`src/rtl/buf_seq_pkg.sv`:
```
// ---------------------------------------------------------------------------
// buf_seq_pkg
// Shared definitions for the analog buffer mux sequencer:
//   - state_e      : sequencer states (IDLE, BREAK_IN, SETTLE, ACTIVE, BREAK_OUT)
//   - cnt_width()  : width of the shared down-counter, sized to hold the
//                    largest of the dead, settle and hold intervals
//   - DEF_*        : default parameter values
// ---------------------------------------------------------------------------
package buf_seq_pkg;

    localparam int DEF_N_CH       = 4;
    localparam int DEF_DEAD_CYC   = 2;
    localparam int DEF_SETTLE_CYC = 8;
    localparam int DEF_HOLD_MAX   = 64;

    typedef enum logic [2:0] {
        ST_IDLE      = 3'd0,
        ST_BREAK_IN  = 3'd1,
        ST_SETTLE    = 3'd2,
        ST_ACTIVE    = 3'd3,
        ST_BREAK_OUT = 3'd4
    } state_e;

    // Bits needed to hold max(dead, settle, hold) as an unsigned count.
    function automatic int cnt_width(input int dead_cyc, input int settle_cyc, input int hold_max);
        int m;
        m = (settle_cyc > dead_cyc) ? settle_cyc : dead_cyc;
        m = (hold_max > m) ? hold_max : m;
        return $clog2(m + 1);
    endfunction

endpackage

```
`src/rtl/buf_mux_sequencer_rr_arbiter.sv`:
```
// ---------------------------------------------------------------------------
// rr_arbiter
// Combinational round-robin picker. Searches i_req starting at index i_ptr,
// wrapping around, and returns the first set bit.
// Ports:
//   i_req    [N_CH-1:0]   request vector
//   i_ptr    [IDX_W-1:0]  index with highest priority (must be < N_CH)
//   o_winner [N_CH-1:0]   one-hot winner, zero when no request
//   o_idx    [IDX_W-1:0]  winner index, zero when no request
// ---------------------------------------------------------------------------
module rr_arbiter #(
    parameter int N_CH  = 4,
    parameter int IDX_W = 2
) (
    input  logic [N_CH-1:0]  i_req,
    input  logic [IDX_W-1:0] i_ptr,
    output logic [N_CH-1:0]  o_winner,
    output logic [IDX_W-1:0] o_idx
);

    logic [IDX_W:0]   w_sum;
    logic [IDX_W-1:0] w_pos;
    logic             w_hit;
    logic             w_found;

    // Walk the channels in priority order from i_ptr; the first requester wins.
    always_comb begin
        o_winner = {N_CH{1'b0}};
        o_idx    = {IDX_W{1'b0}};
        w_found  = 1'b0;
        w_sum    = {(IDX_W+1){1'b0}};
        w_pos    = {IDX_W{1'b0}};
        w_hit    = 1'b0;
        for (int k = 0; k < N_CH; k++) begin
            w_sum = {1'b0, i_ptr} + (IDX_W+1)'(k);
            // Wrap modulo N_CH without a divider: i_ptr + k < 2*N_CH.
            w_sum = (w_sum >= (IDX_W+1)'(N_CH)) ? (w_sum - (IDX_W+1)'(N_CH)) : w_sum;
            w_pos = w_sum[IDX_W-1:0];
            w_hit = !w_found && i_req[w_pos];
            o_winner[w_pos] = w_hit;
            o_idx   = w_hit ? w_pos : o_idx;
            w_found = w_found | w_hit;
        end
    end

endmodule

```
`src/rtl/buf_mux_sequencer.sv`:
```
// ---------------------------------------------------------------------------
// buf_mux_sequencer
// Time-shares the single analog unity buffer between N_CH pad requesters.
// Drives the analog mux switch enables with break-before-make dead time and
// a settle interval before flagging the buffer output as ready.
//
// Optional feature (macro BUF_SEQ_TIMEOUT_EN): an owner that has held ACTIVE
// for HOLD_MAX cycles is preempted when any other channel is requesting.
// Without the macro, preempt is tied low and the owner keeps the buffer
// until its request drops.
//
// Ports:
//   clk      in   system clock
//   rst_n    in   asynchronous active-low reset
//   req      in   [N_CH] per-channel level request, held for the transaction
//   grant    out  [N_CH] one-hot owner (zero when no owner)
//   sw_en    out  [N_CH] analog switch enables, identical to grant
//   ready    out  buffer output settled for the owner
//   busy     out  sequencer not in IDLE
//   preempt  out  one-cycle pulse on forced release
// All outputs are registered.
// ---------------------------------------------------------------------------
module buf_mux_sequencer
    import buf_seq_pkg::*;
#(
    parameter int N_CH       = DEF_N_CH,
    parameter int DEAD_CYC   = DEF_DEAD_CYC,
    parameter int SETTLE_CYC = DEF_SETTLE_CYC,
    parameter int HOLD_MAX   = DEF_HOLD_MAX
) (
    input  logic            clk,
    input  logic            rst_n,
    input  logic [N_CH-1:0] req,
    output logic [N_CH-1:0] grant,
    output logic [N_CH-1:0] sw_en,
    output logic            ready,
    output logic            busy,
    output logic            preempt
);

    localparam int CW    = cnt_width(DEAD_CYC, SETTLE_CYC, HOLD_MAX);
    localparam int IDX_W = $clog2(N_CH);

    localparam logic [CW-1:0]    C_ZERO   = {CW{1'b0}};
    localparam logic [CW-1:0]    C_ONE    = CW'(1);
    localparam logic [CW-1:0]    C_DEAD   = CW'(DEAD_CYC);
    localparam logic [CW-1:0]    C_SETTLE = CW'(SETTLE_CYC);
`ifdef BUF_SEQ_TIMEOUT_EN
    localparam logic [CW-1:0]    C_HOLD   = CW'(HOLD_MAX);
`endif
    localparam logic [IDX_W-1:0] C_IDX0   = {IDX_W{1'b0}};
    localparam logic [IDX_W-1:0] C_IDX1   = IDX_W'(1);
    localparam logic [IDX_W-1:0] C_LAST   = IDX_W'(N_CH - 1);
    localparam logic [N_CH-1:0]  C_LSB    = N_CH'(1);

    state_e           r_state;
    logic [CW-1:0]    r_cnt;
    logic [IDX_W-1:0] r_sel;
    logic [IDX_W-1:0] r_ptr;
    logic [N_CH-1:0]  r_owner;
    logic             r_ready;
    logic             r_busy;
    logic             r_preempt;

    state_e           w_state_next;
    logic [CW-1:0]    w_cnt_next;
    logic [IDX_W-1:0] w_sel_next;
    logic [IDX_W-1:0] w_ptr_next;
    logic             w_preempt_next;
    logic [N_CH-1:0]  w_owner_next;
    logic [N_CH-1:0]  w_arb_winner;
    logic [IDX_W-1:0] w_arb_idx;
    logic             w_req_sel;
    logic [IDX_W-1:0] w_ptr_inc;
`ifdef BUF_SEQ_TIMEOUT_EN
    logic             w_others;
`endif

    rr_arbiter #(
        .N_CH  (N_CH),
        .IDX_W (IDX_W)
    ) u_rr_arbiter (
        .i_req    (req),
        .i_ptr    (r_ptr),
        .o_winner (w_arb_winner),
        .o_idx    (w_arb_idx)
    );

    assign w_req_sel = req[r_sel];
    // Next search starts just after the channel being released.
    assign w_ptr_inc = (r_sel == C_LAST) ? C_IDX0 : (r_sel + C_IDX1);
`ifdef BUF_SEQ_TIMEOUT_EN
    assign w_others  = |(req & ~(C_LSB << r_sel));
`endif

    // Next-state, counter, selection and pointer logic.
    always_comb begin
        w_state_next   = r_state;
        w_cnt_next     = r_cnt;
        w_sel_next     = r_sel;
        w_ptr_next     = r_ptr;
        w_preempt_next = 1'b0;
        case (r_state)
            ST_IDLE: begin
                if (|w_arb_winner) begin
                    w_state_next = ST_BREAK_IN;
                    w_sel_next   = w_arb_idx;
                    w_cnt_next   = C_DEAD;
                end else begin
                    w_cnt_next   = C_ZERO;
                end
            end
            ST_BREAK_IN: begin
                if (!w_req_sel) begin
                    // Abort before connection; still advance the pointer.
                    w_state_next = ST_BREAK_OUT;
                    w_cnt_next   = C_DEAD;
                    w_ptr_next   = w_ptr_inc;
                end else if (r_cnt <= C_ONE) begin
                    w_state_next = ST_SETTLE;
                    w_cnt_next   = C_SETTLE;
                end else begin
                    w_cnt_next   = r_cnt - C_ONE;
                end
            end
            ST_SETTLE: begin
                if (!w_req_sel) begin
                    w_state_next = ST_BREAK_OUT;
                    w_cnt_next   = C_DEAD;
                    w_ptr_next   = w_ptr_inc;
                end else if (r_cnt <= C_ONE) begin
                    w_state_next = ST_ACTIVE;
`ifdef BUF_SEQ_TIMEOUT_EN
                    w_cnt_next   = C_HOLD;
`else
                    w_cnt_next   = C_ZERO;
`endif
                end else begin
                    w_cnt_next   = r_cnt - C_ONE;
                end
            end
            ST_ACTIVE: begin
                if (!w_req_sel) begin
                    w_state_next = ST_BREAK_OUT;
                    w_cnt_next   = C_DEAD;
                    w_ptr_next   = w_ptr_inc;
`ifdef BUF_SEQ_TIMEOUT_EN
                end else if (r_cnt <= C_ONE) begin
                    // Hold budget spent: release only if someone else waits,
                    // otherwise the counter stays saturated at one.
                    if (w_others) begin
                        w_state_next   = ST_BREAK_OUT;
                        w_cnt_next     = C_DEAD;
                        w_ptr_next     = w_ptr_inc;
                        w_preempt_next = 1'b1;
                    end else begin
                        w_cnt_next     = r_cnt;
                    end
                end else begin
                    w_cnt_next   = r_cnt - C_ONE;
                end
`else
                end else begin
                    w_cnt_next   = r_cnt;
                end
`endif
            end
            ST_BREAK_OUT: begin
                if (r_cnt <= C_ONE) begin
                    w_state_next = ST_IDLE;
                    w_cnt_next   = C_ZERO;
                end else begin
                    w_cnt_next   = r_cnt - C_ONE;
                end
            end
            default: begin
                w_state_next = ST_IDLE;
                w_cnt_next   = C_ZERO;
                w_sel_next   = C_IDX0;
                w_ptr_next   = C_IDX0;
            end
        endcase
    end

    // Switch enable / grant follows the next state so it changes on the
    // same edge as the state transition.
    always_comb begin
        if ((w_state_next == ST_SETTLE) || (w_state_next == ST_ACTIVE)) begin
            w_owner_next = C_LSB << w_sel_next;
        end else begin
            w_owner_next = {N_CH{1'b0}};
        end
    end

    // State and registered outputs.
    always_ff @(posedge clk or negedge rst_n) begin
        if (!rst_n) begin
            r_state   <= ST_IDLE;
            r_cnt     <= C_ZERO;
            r_sel     <= C_IDX0;
            r_ptr     <= C_IDX0;
            r_owner   <= {N_CH{1'b0}};
            r_ready   <= 1'b0;
            r_busy    <= 1'b0;
            r_preempt <= 1'b0;
        end else begin
            r_state   <= w_state_next;
            r_cnt     <= w_cnt_next;
            r_sel     <= w_sel_next;
            r_ptr     <= w_ptr_next;
            r_owner   <= w_owner_next;
            r_ready   <= (w_state_next == ST_ACTIVE);
            r_busy    <= (w_state_next != ST_IDLE);
            r_preempt <= w_preempt_next;
        end
    end

    // A single register feeds both so they can never disagree.
    assign grant   = r_owner;
    assign sw_en   = r_owner;
    assign ready   = r_ready;
    assign busy    = r_busy;
    assign preempt = r_preempt;

endmodule

```
`config.mk`:
```
export PLATFORM = ihp-sg13g2
export DESIGN_NAME = buf_mux_sequencer
export DESIGN_NICKNAME = d
export VERILOG_FILES = /design/src/rtl/buf_seq_pkg.sv /design/src/rtl/buf_mux_sequencer_rr_arbiter.sv /design/src/rtl/buf_mux_sequencer.sv
export SDC_FILE = /design/constraint.sdc
export NUM_CORES = 1
export LEC_CHECK = 0
export BUFFER_PORTS_ARGS = -buffer_cell sg13g2_buf_2
export CORE_MARGIN = 35
export CORE_UTILIZATION = 60
export CTS_BUF_LIST = sg13g2_buf_8 sg13g2_buf_16
export DETAILED_ROUTE_END_ITERATION = 10
export PLACE_DENSITY_LB_ADDON = 0.2
export SYNTH_ARGS = -nofsm -noshare
export SYNTH_HDL_FRONTEND = slang
export SYNTH_HIERARCHICAL = 1
export SYNTH_SLANG_ARGS = --single-unit
```
`constraint.sdc`:
```
create_clock -name clk -period 3.3 [get_ports clk]
set_input_delay 0.165 -clock clk [delete_from_list [all_inputs] [get_ports clk]]
set_output_delay 0.165 -clock clk [all_outputs]
set_load 0.05 [all_outputs]
```
Word level (Yosys, flattened, before mapping)
Index checks and enable logic that the tools add are counted.
{"block": "word_totals", "inputBits": 6, "out_inout_bits": 11, "regBits": 20}
{"block": "classes", "n_bitwise": 4, "n_eq_ne": 9, "n_shift": 1, "magnitude_cmp": 14, "mux": 50, "n_reduce_logical": 18, "addsub": 9}
{"cell": "$mux 7", "count": 5}
{"cell": "$pmux 7 s5", "count": 1}
{"cell": "$mux 2", "count": 12}
{"cell": "$mux 3", "count": 7}
{"cell": "$lt 2x3->1 const B", "count": 5}
{"cell": "$pmux 3 s5", "count": 1}
{"cell": "$bwmux 4", "count": 3}
{"cell": "$eq 3x2->1 const B", "count": 4}
{"cell": "$bmux 1 s2", "count": 5}
{"cell": "$ge 3x3->1 const B", "count": 3}
{"cell": "$mux 1", "count": 9}
{"cell": "$demux 1 s2", "count": 4}
{"cell": "$ge 2x1->1 const B", "count": 4}
{"cell": "$pmux 2 s2", "count": 2}
{"cell": "$reduce_or 4->1", "count": 2}
{"cell": "$sub 2x1->2 const B", "count": 4}
{"cell": "$le 7x1->1 const B", "count": 1}
{"cell": "$logic_and 1x1->1", "count": 7}
{"cell": "$sub 7x1->7 const B", "count": 1}
{"cell": "$add 2x2->3 const B", "count": 2}
{"cell": "$and 4x4->4", "count": 1}
{"cell": "$mux 4", "count": 1}
{"cell": "$ne 2x2->1 const B", "count": 2}
{"cell": "$shl 1x2->4 const A", "count": 1}
{"cell": "other kinds (15)", "count": 18}

Logic depth before layout (Yosys ltp)
{"block": "logic_depth", "word_depth": 19, "depth_mapped": 9, "mapped_depth_nobuf": 8}

Cells and area by module
Netlist, hierarchy kept.
{"module": "buf_mux_sequencer", "seq_area_each_um2": 979.8, "cells_per_inst": 150, "area_each_um2": 2229.8, "instances": 1}
{"module": "rr_arbiter", "seq_area_each_um2": 0.0, "cells_per_inst": 31, "area_each_um2": 313.9, "instances": 1}

Least setup slack after synthesis
OpenSTA, ideal clock, no wires.
{"block": "synth_path", "path_kind": "register -> register", "start": "register r_ptr[1]", "end": "register r_owner[1], in the netlist grant[1]", "setup_ns": 0.118, "arrival_time_ns": 1.138, "t_required_ns": 3.182, "path_stages_with_launch": 10, "path_slack_ns": 2.044, "path_cell_list": "dfrbpq_1 buf_16 nor2_1 a221oi_1 nor2_1 or4_1 a21oi_1 a22oi_1 inv_1 and3_1"}
{"element": "start: declaration", "line_no": "buf_mux_sequencer.sv:59", "text": "logic [IDX_W-1:0] r_ptr;"}
{"element": "start signal: assignment", "line_no": "buf_mux_sequencer.sv:210", "text": "r_ptr <= w_ptr_next;"}
{"element": "parallel branches: the longest is 12 deep, another holds $add 2x1->3"}
{"element": "$bwmux 4 (*)", "line_no": "buf_mux_sequencer_rr_arbiter.sv:40", "text": "o_winner[w_pos] = w_hit;"}
{"element": "named net w_arb_winner[2]", "line_no": "buf_mux_sequencer.sv:71", "text": "logic [N_CH-1:0] w_arb_winner;"}
{"element": "$reduce_or 4->1 (*)", "line_no": "buf_mux_sequencer.sv:105", "text": "if (|w_arb_winner) begin"}
{"element": "$mux 2 (*)", "line_no": "buf_mux_sequencer.sv:105"}
{"element": "$pmux 2 s2 (*)", "line_no": "buf_mux_sequencer.sv:103", "text": "case (r_state)"}
{"element": "named net w_sel_next[0]", "line_no": "buf_mux_sequencer.sv:67", "text": "logic [IDX_W-1:0] w_sel_next;"}
{"element": "$shl 1x2->4 (*)", "line_no": "buf_mux_sequencer.sv:189", "text": "w_owner_next = C_LSB << w_sel_next;"}
{"element": "$mux 4 (*)", "line_no": "buf_mux_sequencer.sv:188", "text": "if ((w_state_next == ST_SETTLE) || (w_state_next == ST_ACTIVE)) begin"}
{"element": "named net w_owner_next[1]", "line_no": "buf_mux_sequencer.sv:70", "text": "logic [N_CH-1:0] w_owner_next;"}
{"element": "end signal: assignment", "line_no": "buf_mux_sequencer.sv:202", "text": "r_owner <= {N_CH{1'b0}};"}
{"element": "end signal: assignment", "line_no": "buf_mux_sequencer.sv:211", "text": "r_owner <= w_owner_next;"}
{"element": "end: declaration", "line_no": "buf_mux_sequencer.sv:60", "text": "logic [N_CH-1:0] r_owner;"}
Mark *: on every way through the listed nets, which the timed path passes. The select of a mux whose other input is x is not followed.
A chain may end at the register's enable or synchronous reset.

Final worst setup path
Ends and elaborated chain as after synthesis.

==> impl_metrics.tcl <==
set metrics [dict create \
    core_area_um2 3920 \
    fp.dieW_um 135 \
    antennaDiodeCount 0 \
    fanout_violations 0 \
    fin_crit_sh 0.449 \
    regToRegStartpoint "r_ptr[1]" \
    grt_usage 0.0376 \
    multi_input_area_um2 1330 \
    cts_setup_buffers 0 \
    rows 16 \
    avgSynthCellArea_um2 14.1 \
    finalCriticalPeriod_ns 1.48 \
    via_count 1397 \
    wl_per_cell_um 24.4 \
    vdd_drop_max_uv 3230 \
    start_util 0.649 \
    ys.flop_type "dfrbpq_1" \
    clk_path_buf_depth 2 \
    ys_ff_latch 20 \
    synth_top_area_frac 0.385 \
    crit_slowest_cell "dfrbpq_1" \
    pre_cts_ws_ns 1.85 \
    worstPathMaxFanout 8 \
    die_height_um 135 \
    clock_latency_ns 0.14 \
    regToRegSetupSlack_ns 1.82 \
    area_delta_synth_final_pct 7.28 \
    path_cells "buf_1, nor2_1, a221oi_1, nor2_1, or4_1, a21oi_1, a22oi_1, inv_1, and3_1" \
    portBuffers 15 \
    synth_top_area_cell "dfrbpq_1" \
    maxCapViolCount 0 \
    drive_above_1_share 0.129 \
    grt_pass1_vias 1306 \
    relSlewSlack 0.907 \
    drt-pass1-iter-count 4 \
    grt_max_degree 9 \
    synthDistinctLibCells 34 \
    taps 0 \
    clock_skew_ns 0.00407 \
    ctsResizeCount 0 \
    num-nets-final 209 \
    dp_hpwl_um 3950 \
    finalHoldViolCount 0 \
    clockRootBuffer "buf_8" \
    yosysSeqAreaShare 0.385 \
    rr_worst_depth 9 \
    filler_cell_count 187 \
    routed_wl_um 4910 \
    outcome "finished, final reports clean" \
    setup.worst_path.start_class "flip-flop" \
    syn_area_um2 2540 \
    dieArea_um2 18300 \
    worstSetupEndpointType "flip-flop" \
    holdBufCountCts 0 \
    setup_ws_ns 1.82 \
    place.gp.congestion 0.547 \
    overflow 0 \
    synth_commonest_cells "24 x o21ai_1, 20 x dfrbpq_1, 18 x nand2_1" \
    drtIter0Drc 129 \
    syn_inst 181 \
    hold_path_class "in2async" \
    static-leakage-power_nw 90.8 \
    slew_violations 0 \
    clkSinkCount 20 \
    max_freq_ghz 0.675 \
    regArea_um2 980 \
    tightestPinTransition_ns 0.233 \
    ant_nets 0 \
    p_per_area_nw_per_um2 472 \
    yosys_warnings 4 \
    cts_tree "built" \
    htreeDepth 2 \
    crit_arrival_ns 1.51 \
    yosysMostFrequentCell "o21ai_1" \
    setup_viol 0 \
    grt_pass1_wl_um 7830 \
    critPathRequiredTime_ns 3.32 \
    reg2reg_to "grant[1]" \
    slowest_delay_ns 0.24 \
    drc 0 \
    cts_made_buffers 5 \
    crit_type "reg2reg" \
    pin_count 17 \
    path_clk_slew_ns 0.03 \
    rsz0062_at_grt "no" \
    synthTopCellsByArea "dfrbpq_1 39%, o21ai_1 8.6%, a21oi_1 6.1%" \
    antenna_found_initial 0 \
    tns_ns 0 \
    syn_nets 187 \
    path_common_cell "nor2_1" \
    vias_per_cell 6.95 \
]
## power breakdown
group / switching (mW) / internal, mW
registers: 0.0677 / 0.457
clock network: 0.0660 / 0.112
logic: 0.366 / 0.220
total: 0.500 / 0.788
## final cells by class
cell class	count	share of cell area
Multi-Input combinational cell	135	0.487
Sequential cell	20	0.359
Timing Repair Buffer	28	0.0844
Clock buffer	5	0.0432
Inverter	12	0.0239
Tie cell	1	0.00266
## per-stage QoR
stage                      util  area [µm²]  total power, mW  cells  hold WS [ns]
after floorplan               -        2540            0.998    181         0.262
after global placement    0.666        2610             1.08    196         0.285
after detailed placement  0.666        2610             1.10    196         0.294
after CTS                 0.696        2730             1.28    201         0.221
after global routing      0.696        2730             1.36    201         0.215
final                     0.696        2730             1.29    201         0.218
## logic make-up (layout without fill, tap and decap cells)
group                  after synthesis  in the layout  share of synthesized area
AND/OR/NAND/NOR                     77             77                      0.275
AO/OA/AOI/OAI                       54             54                      0.214
buffers and inverters               25             45                     0.0899
flip-flops                          20             20                      0.385
XOR/XNOR                             2              2                     0.0114
multiplexers                         2              2                     0.0221
other                                1              1                    0.00285
## cell usage in the layout, fill, tap and decap left out, drive strengths merged
cell type / netlist / layout
tielo: 1 / 1
nor2b: 5 / 5
or3: 1 / 1
or4: 1 / 1
a21oi: 18 / 18
buf: 13 / 33
a22oi: 3 / 3
and2: 3 / 3
xnor2: 2 / 2
nand2b: 11 / 11
inv: 12 / 12
dfrbpq: 20 / 20
nor4: 3 / 3
nor3: 6 / 6
a221oi: 6 / 6
a21o: 3 / 3
nand3: 7 / 7
or2: 1 / 1
o21ai: 24 / 24
mux2: 1 / 1
mux4: 1 / 1
and3: 2 / 2
nand2: 18 / 18
nor2: 16 / 16
nand4: 3 / 3
## critical path, delay by kind of cell, from the launching register on
kind	cells	cell delay, ns
and+or+nand+nor	4	0.50
buffers and inverters	2	0.25
AOI/OAI and AO/OA	3	0.37
DFF	1	0.24
## worst max path at each step
stage | from | endpoint | slack (ns) | cells past startpoint
finish | r_ptr[1] | grant[1] | 1.82 | 9
global route | r_ptr[1] | grant[1] | 1.73 | 9
CTS | r_ptr[1] | grant[3] | 1.85 | 9
detailed placement | r_ptr[1] | grant[3] | 1.85 | 9
global placement | r_ptr[1] | grant[3] | 1.92 | 9
floorplan | r_ptr[1] | grant[1] | 2.04 | 9
## registers in the layout (all words and copies together) (netlist names)
register  count
busy          1
grant         4
r_ptr         2
r_sel         2
r_cnt         7
ready         1
r_state       3
## routing by layer
layer,vias to the layer above,wire (µm),track usage,part of all wire
Metal1,685,-,-,-
Metal5,-,0,0,0
Metal3,76,2370,0.0620,0.48
Metal2,636,2240,0.0915,0.46
Metal4,0,305,0,0.062
Power figures use the tool's default switching activity.
